--- config.mk ---
export PLATFORM = ihp-sg13g2
export DESIGN_NAME = uart_tx_fifo
export DESIGN_NICKNAME = d
export VERILOG_FILES = /design/src/rtl/uart_tx_fifo.sv
export SDC_FILE = /design/constraint.sdc
export NUM_CORES = 1
export LEC_CHECK = 0
export BUFFER_PORTS_ARGS = -buffer_cell sg13g2_buf_2
export CORE_MARGIN = 24
export CORE_UTILIZATION = 45
export DETAILED_ROUTE_END_ITERATION = 8
export SLEW_MARGIN = 15
export SYNTH_ARGS = -nofsm -noshare
export SYNTH_HDL_FRONTEND = slang
export SYNTH_SLANG_ARGS = --single-unit
--- constraint.sdc ---
create_clock -name clk -period 3.3 [get_ports clk]
set_input_delay 0.33 -clock clk [delete_from_list [all_inputs] [get_ports clk]]
set_output_delay 0.33 -clock clk [all_outputs]
set_load 0.03 [all_outputs]
--- src/rtl/uart_tx_fifo.sv ---
// UART transmitter with an input FIFO, a runtime baud divisor, optional parity and 1/2 stop bits.
// Frames leave LSB first and run back to back while the FIFO holds data.
module uart_tx_fifo #(
    parameter int DATA_WIDTH = 8,
    parameter int FIFO_DEPTH = 4,
    parameter int DIV_WIDTH  = 16
) (
    input  logic                        clk,
    input  logic                        rst,
    input  logic [DATA_WIDTH-1:0]       P_DATA,
    input  logic                        Data_Valid,
    output logic                        ready,
    input  logic                        parity_enable,
    input  logic                        parity_type,
    input  logic                        stop_bits,
    input  logic [DIV_WIDTH-1:0]        baud_div,
    output logic                        TX_OUT,
    output logic                        busy,
    output logic [$clog2(FIFO_DEPTH):0] fifo_count
);
    localparam int PTR_W = $clog2(FIFO_DEPTH);
    localparam int CNT_W = PTR_W + 1;
    localparam int IDX_W = $clog2(DATA_WIDTH);

    typedef enum logic [2:0] {IDLE, START, DATA, PARITY, STOP1, STOP2} state_e;

    logic [DATA_WIDTH-1:0] mem_q [FIFO_DEPTH];
    logic [PTR_W-1:0]      wr_ptr_q, rd_ptr_q;
    logic [CNT_W-1:0]      count_q, count_d;
    logic                  push, pop, fifo_nonempty;
    logic [DATA_WIDTH-1:0] head;

    state_e                state_q, state_d;
    logic [DATA_WIDTH-1:0] shift_q, shift_d;
    logic                  par_en_q, par_en_d;
    logic                  par_bit_q, par_bit_d;
    logic                  stop2_q, stop2_d;
    logic [DIV_WIDTH-1:0]  div_q, div_d;
    logic [DIV_WIDTH-1:0]  bit_cnt_q, bit_cnt_d;
    logic [IDX_W-1:0]      idx_q, idx_d;
    logic                  tx_q, tx_d;
    logic                  bit_done, frame_end, start_next;

    assign fifo_nonempty = (count_q != '0);
    assign ready         = (count_q != CNT_W'(FIFO_DEPTH));
    assign push          = Data_Valid && ready;
    assign head          = mem_q[rd_ptr_q];
    assign bit_done      = (bit_cnt_q == div_q - DIV_WIDTH'(1));

    assign TX_OUT     = tx_q;
    assign busy       = (state_q != IDLE) || fifo_nonempty;
    assign fifo_count = count_q;

    // NOTE: storage is not reset; the pointers and count alone decide which entries are valid.
    always_ff @(posedge clk) begin
        if (push) begin
            mem_q[wr_ptr_q] <= P_DATA;
        end
    end

    always_comb begin
        count_d = count_q;
        case ({push, pop})
            2'b10:   count_d = count_q + CNT_W'(1);
            2'b01:   count_d = count_q - CNT_W'(1);
            default: count_d = count_q;
        endcase
    end

    always_ff @(posedge clk) begin
        if (rst) begin
            wr_ptr_q <= '0;
            rd_ptr_q <= '0;
            count_q  <= '0;
        end else begin
            // NOTE: non-blocking assignments so every register samples pre-edge values.
            if (push) wr_ptr_q <= wr_ptr_q + PTR_W'(1);
            if (pop)  rd_ptr_q <= rd_ptr_q + PTR_W'(1);
            count_q <= count_d;
        end
    end

    // tx_d is the level for the next bit period, so TX_OUT comes straight from a flop.
    always_comb begin
        // NOTE: every combinational output gets a hold/default value first so no latch is inferred.
        state_d    = state_q;
        shift_d    = shift_q;
        par_en_d   = par_en_q;
        par_bit_d  = par_bit_q;
        stop2_d    = stop2_q;
        div_d      = div_q;
        idx_d      = idx_q;
        tx_d       = tx_q;
        pop        = 1'b0;
        frame_end  = 1'b0;
        start_next = 1'b0;
        bit_cnt_d  = '0;
        if (state_q != IDLE) begin
            bit_cnt_d = bit_done ? '0 : bit_cnt_q + DIV_WIDTH'(1);
        end

        case (state_q)
            IDLE: begin
                tx_d       = 1'b1;
                start_next = fifo_nonempty;
            end
            START: begin
                if (bit_done) begin
                    state_d = DATA;
                    idx_d   = '0;
                    tx_d    = shift_q[0];
                    shift_d = shift_q >> 1;
                end
            end
            DATA: begin
                if (bit_done) begin
                    if (idx_q == IDX_W'(DATA_WIDTH - 1)) begin
                        state_d = par_en_q ? PARITY : STOP1;
                        tx_d    = par_en_q ? par_bit_q : 1'b1;
                    end else begin
                        idx_d   = idx_q + IDX_W'(1);
                        tx_d    = shift_q[0];
                        shift_d = shift_q >> 1;
                    end
                end
            end
            PARITY: begin
                if (bit_done) begin
                    state_d = STOP1;
                    tx_d    = 1'b1;
                end
            end
            STOP1: begin
                if (bit_done) begin
                    if (stop2_q) state_d = STOP2;
                    else         frame_end = 1'b1;
                end
            end
            STOP2: begin
                if (bit_done) frame_end = 1'b1;
            end
            default: state_d = IDLE;
        endcase

        if (frame_end) begin
            state_d    = IDLE;
            tx_d       = 1'b1;
            start_next = fifo_nonempty;
        end

        // Pop and latch the whole frame configuration in one go.
        if (start_next) begin
            pop       = 1'b1;
            state_d   = START;
            tx_d      = 1'b0;
            bit_cnt_d = '0;
            shift_d   = head;
            par_en_d  = parity_enable;
            par_bit_d = parity_type ? ^head : ~^head;
            stop2_d   = stop_bits;
            div_d     = (baud_div == '0) ? DIV_WIDTH'(1) : baud_div;
        end
    end

    always_ff @(posedge clk) begin
        if (rst) begin
            state_q   <= IDLE;
            shift_q   <= '0;
            par_en_q  <= 1'b0;
            par_bit_q <= 1'b0;
            stop2_q   <= 1'b0;
            div_q     <= DIV_WIDTH'(1);
            bit_cnt_q <= '0;
            idx_q     <= '0;
            tx_q      <= 1'b1;
        end else begin
            state_q   <= state_d;
            shift_q   <= shift_d;
            par_en_q  <= par_en_d;
            par_bit_q <= par_bit_d;
            stop2_q   <= stop2_d;
            div_q     <= div_d;
            bit_cnt_q <= bit_cnt_d;
            idx_q     <= idx_d;
            tx_q      <= tx_d;
        end
    end

endmodule
==> results of run 1 <==
==> worst paths after layout <==
| path | startpoint | end | slack (ns) | cells past startpoint |
|---|---|---|---|---|
| worst max-delay path | div_q[1] | flop | 1.02 | 11 |
| worst min register to register | par_bit_q | par_bit_q | 0.30 | 2 |
| worst min-delay path | baud_div[13] | div_q[13] | 0.22 | 3 |
| worst max register to register | div_q[1] | flop | 1.02 | 11 |
==> worst reg2reg max path: cells and delay by family, from the launching register on <==
| kind | cells | stage delay (ns) |
|---|---|---|
| and+or+nand+nor | 7 | 1.27 |
| buffers and inverters | 2 | 0.38 |
| AOI/OAI and AO/OA | 2 | 0.27 |
| DFF | 1 | 0.23 |
==> per-layer routing <==
metal / up-vias / part of all wire [%] / global-route usage (%)
Metal5: - / 0.047 / 0
Metal4: 2 / 2.8 / 0.197
Metal3: 73 / 40 / 8.22
Metal2: 1672 / 57 / 15.8
Metal1: 1995 / - / -
==> final cells by class <==
type / instances / share of cell area (%)
multi-input cells: 358 / 38.7
clock inverters: 5 / 0.258
clock buffers: 17 / 7.11
flip-flops and latches: 91 / 42.3
tie cells: 91 / 6.26
repair buffers: 56 / 4.46
inverters: 17 / 0.895
==> kinds of logic (layout without fill, tap and decap cells) <==
logic type,Yosys count,count (layout),share of synthesized area [%]
AND/OR/NAND/NOR,198,198,19.6
flip-flops,91,91,48.7
AO/OA/AOI/OAI,80,80,8.78
buffers and inverters,53,95,6.56
multiplexers,45,45,10.7
XOR/XNOR,35,35,5.55
other,1,91,0.0793
==> report_power, final <==
part           total [mW]  internal (mW)  switching (mW)
registers            1.99           1.84           0.147
logic               0.983          0.474           0.509
clock network        1.07          0.729           0.340
total                4.04           3.05           0.996
==> synthesized netlist by cell type, types with 2 or more instances <==
library cell	instances
sg13g2_buf_2	2
sg13g2_nor2_1	32
sg13g2_and2_1	6
sg13g2_nand3b_1	4
sg13g2_a221oi_1	7
sg13g2_nor3_2	2
sg13g2_buf_1	17
sg13g2_nor2b_1	12
sg13g2_buf_4	4
sg13g2_mux2_2	3
sg13g2_buf_8	13
sg13g2_nand4_1	6
sg13g2_a21o_1	4
sg13g2_mux4_1	8
sg13g2_or2_1	5
sg13g2_nand2b_1	7
sg13g2_xor2_1	12
sg13g2_nand3_1	19
sg13g2_nor3_1	17
sg13g2_o21ai_1	13
sg13g2_or2_2	2
sg13g2_or3_1	4
sg13g2_nor4_1	7
sg13g2_a21oi_1	44
sg13g2_mux2_1	34
sg13g2_dfrbpq_1	91
sg13g2_xnor2_1	23
sg13g2_and4_1	5
sg13g2_nand2_1	58
sg13g2_or3_2	3
sg13g2_inv_1	16
sg13g2_and3_1	4
sg13g2_a22oi_1	11
==> stage by stage <==
step	cell area (µm²)	power, mW	hold WS [ns]	instances	setup WS [ns]
after global routing	10500	4.24	0.197	635	0.891
final	10500	4.04	0.218	635	1.02
after detailed placement	9770	2.98	0.295	613	1.08
after global placement	9770	2.96	0.287	613	1.19
after floorplan	9800	2.86	0.271	593	1.60
after CTS	10500	4.08	0.201	635	1.06
==> flip-flops by register name (all words and copies together) (netlist names), named ones only <==
register and cells:
mem_q 32, bit_cnt_q 16, div_q 16, shift_q 8
fifo_count 3, idx_q 3, state_q 3, rd_ptr_q 2
wr_ptr_q 2, TX_OUT 1, par_bit_q 1, par_en_q 1
stop2_q 1
==> placed cells by master, fill, tap and decap left out, drive strengths merged <==
master and n:
dfrbpq 91, tiehi 91, buf 73, nand2 58, a21oi 44, mux2 37
nor2 33, xnor2 23, inv 22, nand3 19, nor3 19, o21ai 13
nor2b 13, xor2 12, a22oi 11, mux4 8, nor4 8, nand2b 7
a221oi 7, or2 7, or3 7, and2 6, nand4 6, and4 6
a21o 5, and3 5, nand3b 4
==> impl_summary.md, run 1 <==
Outcome
The flow ran to the end, but the final reports show violations. The final reports fail on max-fanout violations.

Clock tree
The TritonCTS sink count is 91. The H-tree was split into 4 levels. The root buffer selected by CTS is sg13g2_buf_8. TritonCTS built the clock tree. The clock insertion delay at the later pin of the skew report is around 0.30 ns.

In this run, post-CTS hold repair placed 0 buffers. The longest clock path from root to sink contains 2 buffers. After clock tree synthesis, the clock-pin slew on the worst setup and hold paths is ~0.030 ns. The number of buffers inserted to repair setup after CTS is 0.

Once the clock tree was built, the resizer swapped 0 gates to a different size. Buffers inserted during clock tree synthesis total 17.

Synth
The number of warnings printed during yosys synthesis is 1. The dominant synthesized flop cell is sg13g2_dfrbpq_1. The number of distinct library cells after synthesis is about 40. Sorting the synthesized cells by area gives the leading types as sg13g2_dfrbpq_1, sg13g2_mux2_1, sg13g2_nand2_1, sg13g2_a21oi_1, sg13g2_xnor2_1. The biggest area contributor in the post-synthesis netlist is sg13g2_dfrbpq_1.

A synthesized cell averages ~18 µm². Summing the sequential cell areas from Yosys gives roughly half of the chip area. The cell count after synthesis is between 500 and 600. The post-synthesis register bit count is slightly above 90. The proportion of netlist area held by the largest area contributor is 48.7%.

The summed instance area of the synthesized netlist is 9150 µm².

Drt
The length of routed Metal3 wiring is between 6000 and 7000 µm. The DRC marker count from the first detailed-route iteration is 157. For this run, design rule violations remaining after detail routing come to 0. The pre-antenna-repair detailed-routing pass consisted of 4 iterations.

In the detailed route, the total length drawn on Metal4 is approximately 420 µm. The detailed-route wire length per cell is 23.6 µm. The final route contains around 3,700 vias. The wire length after detailed routing is approximately 15,000 µm. The count of antenna-violating nets left after detailed routing is 0. Using the TritonRoute via totals, the vias-per-cell ratio works out to approximately 6.

The detailed router put a total of 8510 µm of wire on Metal2.

Power
The worst-case IR drop observed on VDD is between 3 and 4 mV. For this design the static power due to leakage is between 600 and 700 nW. The power density over the cells is 384 nW/µm².

Finish
0 antenna diodes ended up in the layout. The fraction of final layout cells sized beyond drive strength 1 is a little over a tenth. The storage element area is around 4500 µm². Compared with the post-synthesis result, the final layout area differs by 15.2%. The utilization after layout is between 50 and 60%. The number of fill cells in the layout is approximately 1,100. In the final layout, the multi-input gates occupy roughly 4100 µm². At the end of the flow, the number of nets in the layout was between 600 and 700.

Timing
The final number of hold-violating endpoints came to 0. Of the available clock period, the critical path in the final layout requires 69.0%. Setup violations remaining at the end of the flow were counted as 0. The max-fanout violation count came to 1.

Across the routed clock network, the largest skew measured is 0.00272 ns. Setup repair after global routing left no endpoint under its margin. Measured against its own limit, the worst slew margin works out to between 60% and 70%.

The highest clock rate is 439 MHz. The transition time at the pin with the least slew margin is a little under 0.9 ns. The number of pins exceeding their max-slew limit in the final report is 0. For the finished layout, the period the worst path requires is around 2.3 ns. The setup TNS is 0 ns.

Placement
The half-perimeter wire length of the detailed placement result is roughly 11,000 µm. The quantity of I/O buffers inserted on ports is 35. The final RePlAce weighted congestion is around 0.49.

Floorplan
36 I/O pins were placed. The initial standard-cell utilization of the core is a little under half. The die outline width is around 190 µm. The vertical die dimension is 191 µm. The design received a total of 0 well taps at floorplan. The die covers roughly 36,000 µm². The placement row count is 37. The core region is 19,900 µm².

Setup path
The critical path start-end classification is reg2reg. The slowest stage of the critical path belongs to the cell sg13g2_nand4_1. The data arrival at the endpoint of the critical path is 2.44 ns.

The worst path required time is between 3 and 4 ns. The kind of capture point of the worst setup path is a flop. On the worst path, the slowest cell contributes a delay of 0.34 ns. The number of buffer and inverter stages on the critical path is 2.

The signal on the critical path passes through nor3_2 > nand4_1 > nor4_1 > nor3_1 > nand3_1 > and3_2 > a21o_2 > buf_1 > buf_1 > nand3_1 > a21oi_1. The biggest fanout along the worst timing path is 8. The top cell family by delay on the critical path is simple AND/OR/NAND/NOR gates.

The startpoint kind of the worst setup timing path is a flop.

GRT
The first global-routing pass estimated around 24,000 µm of wire. The total routing usage reported by global routing is under 10%. After global routing the overflow that remains totals 0. The number of antenna violations at the first check in global routing is 0.

The via count of the first global-routing pass is around 3,800. Entering global routing, the biggest net connects 17 pins.

Run
The max-cap check violation count is 0.

Hold path
The type of the worst min-delay path is in2reg.
Note: power is estimated with default switching activity, not from simulation.
==> run 2, diff against run 1 <==
Settings changed: ABC_AREA from default to 1.
Clock period 3.3 ns to 2.3 ns, I/O delays scaled along.
==> impl_summary.md, run 2 <==
Power
The design internal power is 4.76 mW. The power density over the cells is 610 nW/µm². In this run, flip-flops and latches consume 46.4% of the power. The static leakage power is ~560 nW. In this run the power spent charging and discharging nets is ~1.9 mW. The worst-case IR drop observed on VDD is about 18 mV. In this run, the clock network consumes between 20% and 30% of the power. The switching part of the total is 28.2%. Combinational cells account for a little under a third of the total power.

Floorplan
Once the floorplan was initialized, standard cells occupied between 40 and 50% of the core. The area of the placeable core is 19,100 µm². The vertical die dimension is about 190 µm. The floorplan step defined a die boundary enclosing 35,500 µm². The floorplan has 36 rows.

The number of tap instances is 0. 36 I/O pins were placed. The die outline width is roughly 190 µm.

Timing
The worst path needs roughly 2.3 ns of the cycle, external delays included. The final worst-path cycle share is roughly 100%. Setup repair after global routing could not meet its margin everywhere. The worst clock skew on the final layout is approximately 0.0062 ns. At the pin with the least slew margin, the transition time is about 0.27 ns. The setup-violating endpoint count in the final report is 0.

The number of pins exceeding their max-slew limit in the final report is 0. The max-fanout violation count came to 1. The final number of hold-violating endpoints came to 0.

Derived from the worst setup path, the maximum achievable clock frequency is between 400 and 500 MHz. The worst relative slew slack is ~90%.

Synth
sg13g2_dfrbpq_1 takes more of the synthesized area than any other cell. The post-synthesis mux area share is 0%. The number of distinct library cells after synthesis is 30.

Summing the areas of all compound-gate instances in the mapped netlist gives around 13% of the synthesized area. The simple-gate area share of the yosys netlist is 26.0%. The post-synthesis register bit count is roughly 90.

The average footprint of a synthesized cell is approximately 14 µm². The leading cell type by number of instances after synthesis is sg13g2_nand2_1. For this run, the number of Yosys warnings is 1. The largest family of logic cells by synthesized area is simple AND/OR/NAND/NOR gates. The mapped netlist covers roughly 8900 µm². In the synthesized netlist the dominant register cell turns out to be sg13g2_dfrbpq_1. Sorting the synthesized cells by area gives the leading types as sg13g2_dfrbpq_1, sg13g2_nand2_1, sg13g2_o21ai_1, sg13g2_a21oi_1, sg13g2_nor2_1. The xor and xnor fraction of the mapped netlist area is 3.44%. In this run the biggest area consumer among cell types represents roughly 50% of the synthesized area. By count the netlist is led by sg13g2_nand2_1, sg13g2_dfrbpq_1, sg13g2_o21ai_1, sg13g2_inv_1, sg13g2_nor2_1. The share of synthesized area occupied by flip-flops and latches is 50.3%. The cell count after synthesis is roughly 620.

Clock tree
The clock insertion delay at the later pin of the skew report is roughly 0.3 ns. The register clock-pin slew on the reported worst setup and hold paths is around 0.03 ns. The H-tree depth reported by CTS is 4. The root buffer selected by CTS is sg13g2_buf_8. The TritonCTS sink count is 91. The longest clock path from root to sink contains 2 buffers. The TritonCTS clock tree is built. TritonCTS created 17 clock buffers.

Finish
More flip-flops sit in one register than any other, and that register is mem_q. The fraction of final layout cells sized beyond drive strength 1 is ~11%. The count of antenna diodes in the layout is 0.

The sequential cells in the finished layout cover a total of between 4000 and 5000 µm². In the layout the commonest cells are sg13g2_nand2_1, sg13g2_tiehi, sg13g2_dfrbpq_1. The cell area after layout is between 10,000 and 15,000 µm².

The number of fill cells in the layout is 1,095. The filler-free cell count of the finished design is between 700 and 800. The register with the most flip-flops in the layout has 32 of them. In the final layout, the multi-input gates occupy 3790 µm². The number of nets at the end of the flow is about 830.

The largest registers in the layout are mem_q x32, bit_cnt_q x16, div_q x16. The most frequent standard cell in the layout excluding fill and tap cells is sg13g2_nand2_1. Relative to the synthesized area, the layout overhead comes to 22.6%.

Drt
The detail route stage leaves a number of antenna-violating nets equal to 0. The iteration count of the initial detailed-routing pass is 4. The DRC marker count from the first detailed-route iteration is between 150 and 200. The routed layout has 4,267 vias. The routed design has 15,500 µm of wire. Dividing the detail-routed wire length by the instance count gives 19.4 µm.

The post-detailed-route via-to-cell ratio is roughly 5.3. The DRC violation count after routing is 0.

Placement
Port buffering added 35 buffers. The post-place instance area is just under 10,000 µm². The half-perimeter wire length of the detailed placement result is around 12,000 µm. The number of placed instances, taps included is approximately 760.

At the end of routability-driven placement, the weighted congestion stood at a little over 0.5.

Setup path
For the worst setup path, the data arrival time is between 2 and 2.5 ns. The kind of capture point of the worst setup path is a flop. The cell family contributing the most delay on the critical path is simple AND/OR/NAND/NOR gates. Walking the worst path, the cells encountered are nor2_2 > nand4_1 > nor3_2 > nand3_1 > buf_2 > buf_2 > nand2_2 > nand3_1 > nand2_1 > nand3_1 > nor2b_1 > nand3_1 > buf_2 > nor2b_2 > nand3_1 > buf_1 > nor2_2 > nand3_1 > o21ai_1 > a21oi_1 > nor2_1. Among the stages of the critical path, the cell type that occurs most often is sg13g2_nand3_1. The largest individual stage delay along the critical path comes from the cell sg13g2_dfrbpq_2. STA classifies the critical path startpoint as a flop. The largest incremental delay on the critical path is 0.19 ns. Across all register-to-register paths, the minimum setup slack is 0.02 ns. The critical path is of the reg2reg type. The number of buffer and inverter stages on the critical path is 4. STA puts the critical path data required time at 2.46 ns. The biggest fanout along the worst timing path is 4.

Outcome
The run finished, with violations left. The final reports fail on max-fanout violations.

GRT
Entering global routing, the biggest net connects 17 pins. The final global-route overflow total is 0. The number of antenna violations at the first check in global routing is 0. Global routing consumed, over all layers together, ~6.0% of the routing resources. The first global-routing pass estimated 25,700 µm of wire.

The via count of the first global-routing pass is roughly 4,400.

Run
The tool flagged a number of max-cap violations equal to 0.

Hold path
The path class of the tightest hold or removal check is in2reg.
run 2: cell types whose count changed after synthesis, moves of 8 or more:
cell / delta
sg13g2_a22oi_1: -9
sg13g2_buf_8: -12
sg13g2_inv_1: +54
sg13g2_mux2_1: -34
sg13g2_mux4_1: -8
sg13g2_nand2_1: +74
sg13g2_nand3_1: +15
sg13g2_nor2_1: +21
sg13g2_nor3_1: +8
sg13g2_o21ai_1: +60
sg13g2_xor2_1: -11
run 2: per-stage QoR:
step	power [mW]	setup slack (ns)	hold slack [ns]	setup TNS, ns	utilization (%)
after floorplan	4.59	0.253	0.259	0	-
after global placement	4.99	0.0734	0.278	0	51.9
after detailed placement	5.03	-0.0225	0.283	-0.0563	51.9
after CTS	6.57	0.000696	0.122	0	56.1
after global routing	7.04	-0.208	0.120	-5.53	57.0
final	6.63	0.0188	0.141	0	57.0
run 2: routing by layer:
| metal | up-vias | global-route usage, % | routed length [µm] |
|---|---|---|---|
| Metal1 | 2343 | - | - |
| Metal2 | 1870 | 15.4 | 8710 |
| Metal3 | 54 | 9.36 | 6580 |
| Metal4 | 0 | 0 | 209 |
| Metal5 | - | 0 | 0 |
run 2: worst paths after layout:
check	from	to	cells past startpoint
max	div_q[1]	shift_q[6]	21
min	baud_div[13]	div_q[13]	3
max reg2reg	div_q[1]	shift_q[6]	21
min reg2reg	mem_q[1][2]	mem_q[1][2]	2
run 2: area by class of cell:
cell class	count	area share (%)
clock inverters	5	0.250
clock buffers	17	6.89
flip-flops and latches	91	41.0
inverters	72	3.67
multi-input cells	432	34.9
tie cells	91	6.08
repair buffers	91	7.18
run 2: tightest hold or removal path, delay by kind of cell:
family          cells  cell delay [ns]
compound gates      2             0.11
buf+inv             1             0.06
run 2: power by group through the flow:
stage	Clock [mW]	Combinational, mW	Sequential, mW
after floorplan	0	1.55	3.04
after global placement	0	1.90	3.08
after detailed placement	0	1.94	3.09
after CTS	1.56	1.94	3.07
after global routing	1.63	2.30	3.12
final	1.53	2.03	3.07
run 2: cell families after synthesis:
logic type,count (synthesis)
xor gates and xnor gates,21
buffers and inverters,95
DFF,91
AOI/OAI and AO/OA,126
other,1
and+or+nand+nor,285
run 2: repair_timing:
action | CTS | global route
setup endpoints to repair | 7 | 53
hold buffers | 0 | 0
setup buffers | 4 | 15
hold endpoints to repair | 0 | 0
pin swaps | 4 | 15
resized for setup | 1 | 18
==> run 3, diff against run 2 <==
Settings changed: BUFFER_PORTS_ARGS -buffer_cell sg13g2_buf_2 to default, DONT_BUFFER_PORTS from default to 1.
==> impl_summary.md, run 3 (same netlist as run 2, synthesis figures left out) <==
Drt
The total routed wire length on the Metal2 layer is 9350 µm. The routed length on Metal4 is 399 µm. The DRC marker count from the first detailed-route iteration is 254. Dividing the detail-routed via count by the number of cells gives approximately 5.5. The detailed-route wire length per cell is between 20 and 25 µm.

The via count is 4,242. The detail route stage leaves a number of antenna-violating nets equal to 0. The routed design has between 15,000 and 20,000 µm of wire. The iteration count of the initial detailed-routing pass is 4.

The DRC violation count after routing is 0. Detailed routing placed a total of 6630 µm of wire on Metal3.

Finish
In the final layout, the registers with the most flip-flops are mem_q x32, bit_cnt_q x16, div_q x16. The register with the most flip-flops in the final layout is mem_q. Leaving out fill and tap cells, the most frequent cell in the layout is sg13g2_nand2_1.

The number of nets at the end of the flow is 800. The repair_antennas step left the layout with diodes totalling 0. The fraction of final layout cells sized beyond drive strength 1 is approximately 11%.

The register with the most flip-flops in the layout has 32 of them. The finished cells cover around 11,000 µm². The area growth from synthesis to layout is 25.0%. Leaving out fill and tap cells, the most frequent cells in the layout are sg13g2_nand2_1, sg13g2_tiehi, sg13g2_dfrbpq_1.

Clock tree
The register clock-pin slew on the reported worst setup and hold paths is roughly 0.03 ns. At the later pin of the worst-skew pair, clock insertion delay measures 0.30 ns. The longest clock path from root to sink contains 2 buffers. The number of buffers inserted during clock tree synthesis is 17. In this run the number of H-tree levels came out at 4. The tree built by TritonCTS fans out to 91 sinks.

The tree is rooted in a sg13g2_buf_8. TritonCTS built the clock tree.

Setup path
The launch point of the worst path is div_q[1]. The worst setup path is launched from a flop. The kind of capture point of the worst setup path is a flop. The data arrival at the endpoint of the critical path is roughly 2.5 ns. Data on the critical path is required at its endpoint by roughly 2.5 ns.

The critical path start-end classification is reg2reg. The biggest fanout along the worst timing path is 6. The startpoint identified for the worst register-to-register timing path is div_q[1].

Timing
The number of pins exceeding their max-slew limit in the final report is 0. The worst clock skew on the final layout is roughly 0.0032 ns. Dividing the final minimum period by the clock period gives 102%. The max-fanout violation count is 1. Setup repair after global routing could not meet its margin everywhere. The hold slack is about 0.048 ns. Setup violations remaining at the end of the flow were counted as 29. The worst relative slew slack is between 80 and 90%. The highest clock rate is between 400 and 500 MHz.

The final worst-path setup slack is -0.0497 ns. The post-layout minimum cycle time is roughly 2.3 ns. The final number of hold-violating endpoints is 0. The setup TNS is -0.639 ns. At the pin with the least slew margin, the transition time is 0.323 ns.

Outcome
The flow ran to the end, but the final reports show violations. The final reports fail on max-fanout violations, negative setup slack.

Floorplan
The floorplan step defined a core boundary enclosing approximately 19,000 µm². The placement row count is 36. The die covers around 35,000 µm². The vertical die dimension is ~190 µm. The design received a total of 0 well taps at floorplan. The initial standard-cell utilization of the core is about 46%.

The die outline width is between 150 and 200 µm. For this design the top-level I/O count stands at 36.

Placement
Once detailed placement completed, the half-perimeter wirelength came to around 12,000 µm. The count of buffers added on input and output ports is 0. Summing all placed instances gives a cell area of 9530 µm². The final RePlAce weighted congestion is slightly above 0.5. Prior to clock tree synthesis, the placed netlist has a worst setup slack of -0.0473 ns.

GRT
The number of antenna violations at the first check in global routing is 0. The via count of the first global-routing pass is 4,090. The wire length of the first global-routing pass is ~25,000 µm. Entering global routing, the biggest net connects 17 pins. The total routing usage reported by global routing is 5.91%. The total overflow left after global routing is 0.

Power
The power density over the cells is roughly 650 nW/µm². The static leakage power is roughly 560 nW. The maximum vdd ir drop is between 7 and 8 mV. The total power is a little over 7 mW.

Hold path
The worst hold path belongs to the class in2reg. The start point of the worst hold path is rst.

Run
The max-cap check violation count is 0.
## run 3: cell types whose count changed in the layout (fill, tap and decap cells not counted), sizes merged
| cell | previous run | this run |
|---|---|---|
| dlygate4sd3 | 0 | 2 |
| buf | 108 | 80 |
## run 3: layout make-up
class | instances | area, µm²
clock buffer | 17 | 749
clock inverter | 5 | 27.2
fill | 1024 | 7990
inverter | 72 | 426
multi-input combinational | 432 | 3930
sequential | 91 | 4460
tie | 91 | 660
timing repair buffer | 65 | 827
## run 3: where the power goes
part	internal [mW]	switching (mW)	total, mW
logic	1.25	1.32	2.58
registers	2.86	0.231	3.09
clock network	1.05	0.481	1.53
## run 3: worst max-delay path, stage by stage, from the launching register on
cell and delay (ns):
sg13g2_dfrbpq_2 0.20, sg13g2_nor2_2 0.09, sg13g2_nand4_1 0.18, sg13g2_nor3_2 0.16, sg13g2_nand4_1 0.11, sg13g2_buf_2 0.12
sg13g2_nor3_2 0.12, sg13g2_nand3_1 0.18, sg13g2_nand2_2 0.08, sg13g2_xnor2_1 0.11, sg13g2_nor2b_2 0.15, sg13g2_nand3_1 0.14
sg13g2_nand2_2 0.07, sg13g2_nand2_2 0.06, sg13g2_buf_8 0.11, sg13g2_buf_8 0.08, sg13g2_nor2b_2 0.09, sg13g2_and2_1 0.12
sg13g2_nor3_2 0.04
## run 3: layer usage
layer,part of all wire (%),up-vias,global-route usage [%]
Metal5,0.055,-,0
Metal4,2.4,2,0
Metal3,40,82,9.08
Metal2,57,1861,15.2
Metal1,-,2297,-
## run 3: metrics by stage
stage          std cells  utilization, %
2_1_floorplan        709               -
3_3_place_gp         718            49.9
3_5_place_dp         718            49.9
4_1_cts              747            54.4
5_1_grt              773            58.1
6_report             773            58.1
## run 3: worst paths after layout
| kind | to | slack, ns | cells after the start |
|---|---|---|---|
| hold reg to reg | mem_q[2][1] | 0.29 | 2 |
| setup reg to reg | flop | -0.05 | 18 |
| setup / recovery | flop | -0.05 | 18 |
| hold / removal | div_q[0] | 0.05 | 2 |
## run 3: what timing repair did
item,4_1_cts,5_1_grt
endpoints found under the hold margin,13,0
hold buffers,2,0
pin swaps,2,36
cloned,0,0
gates resized for setup,0,73
setup buffers,5,24
endpoints found under the setup margin,23,51
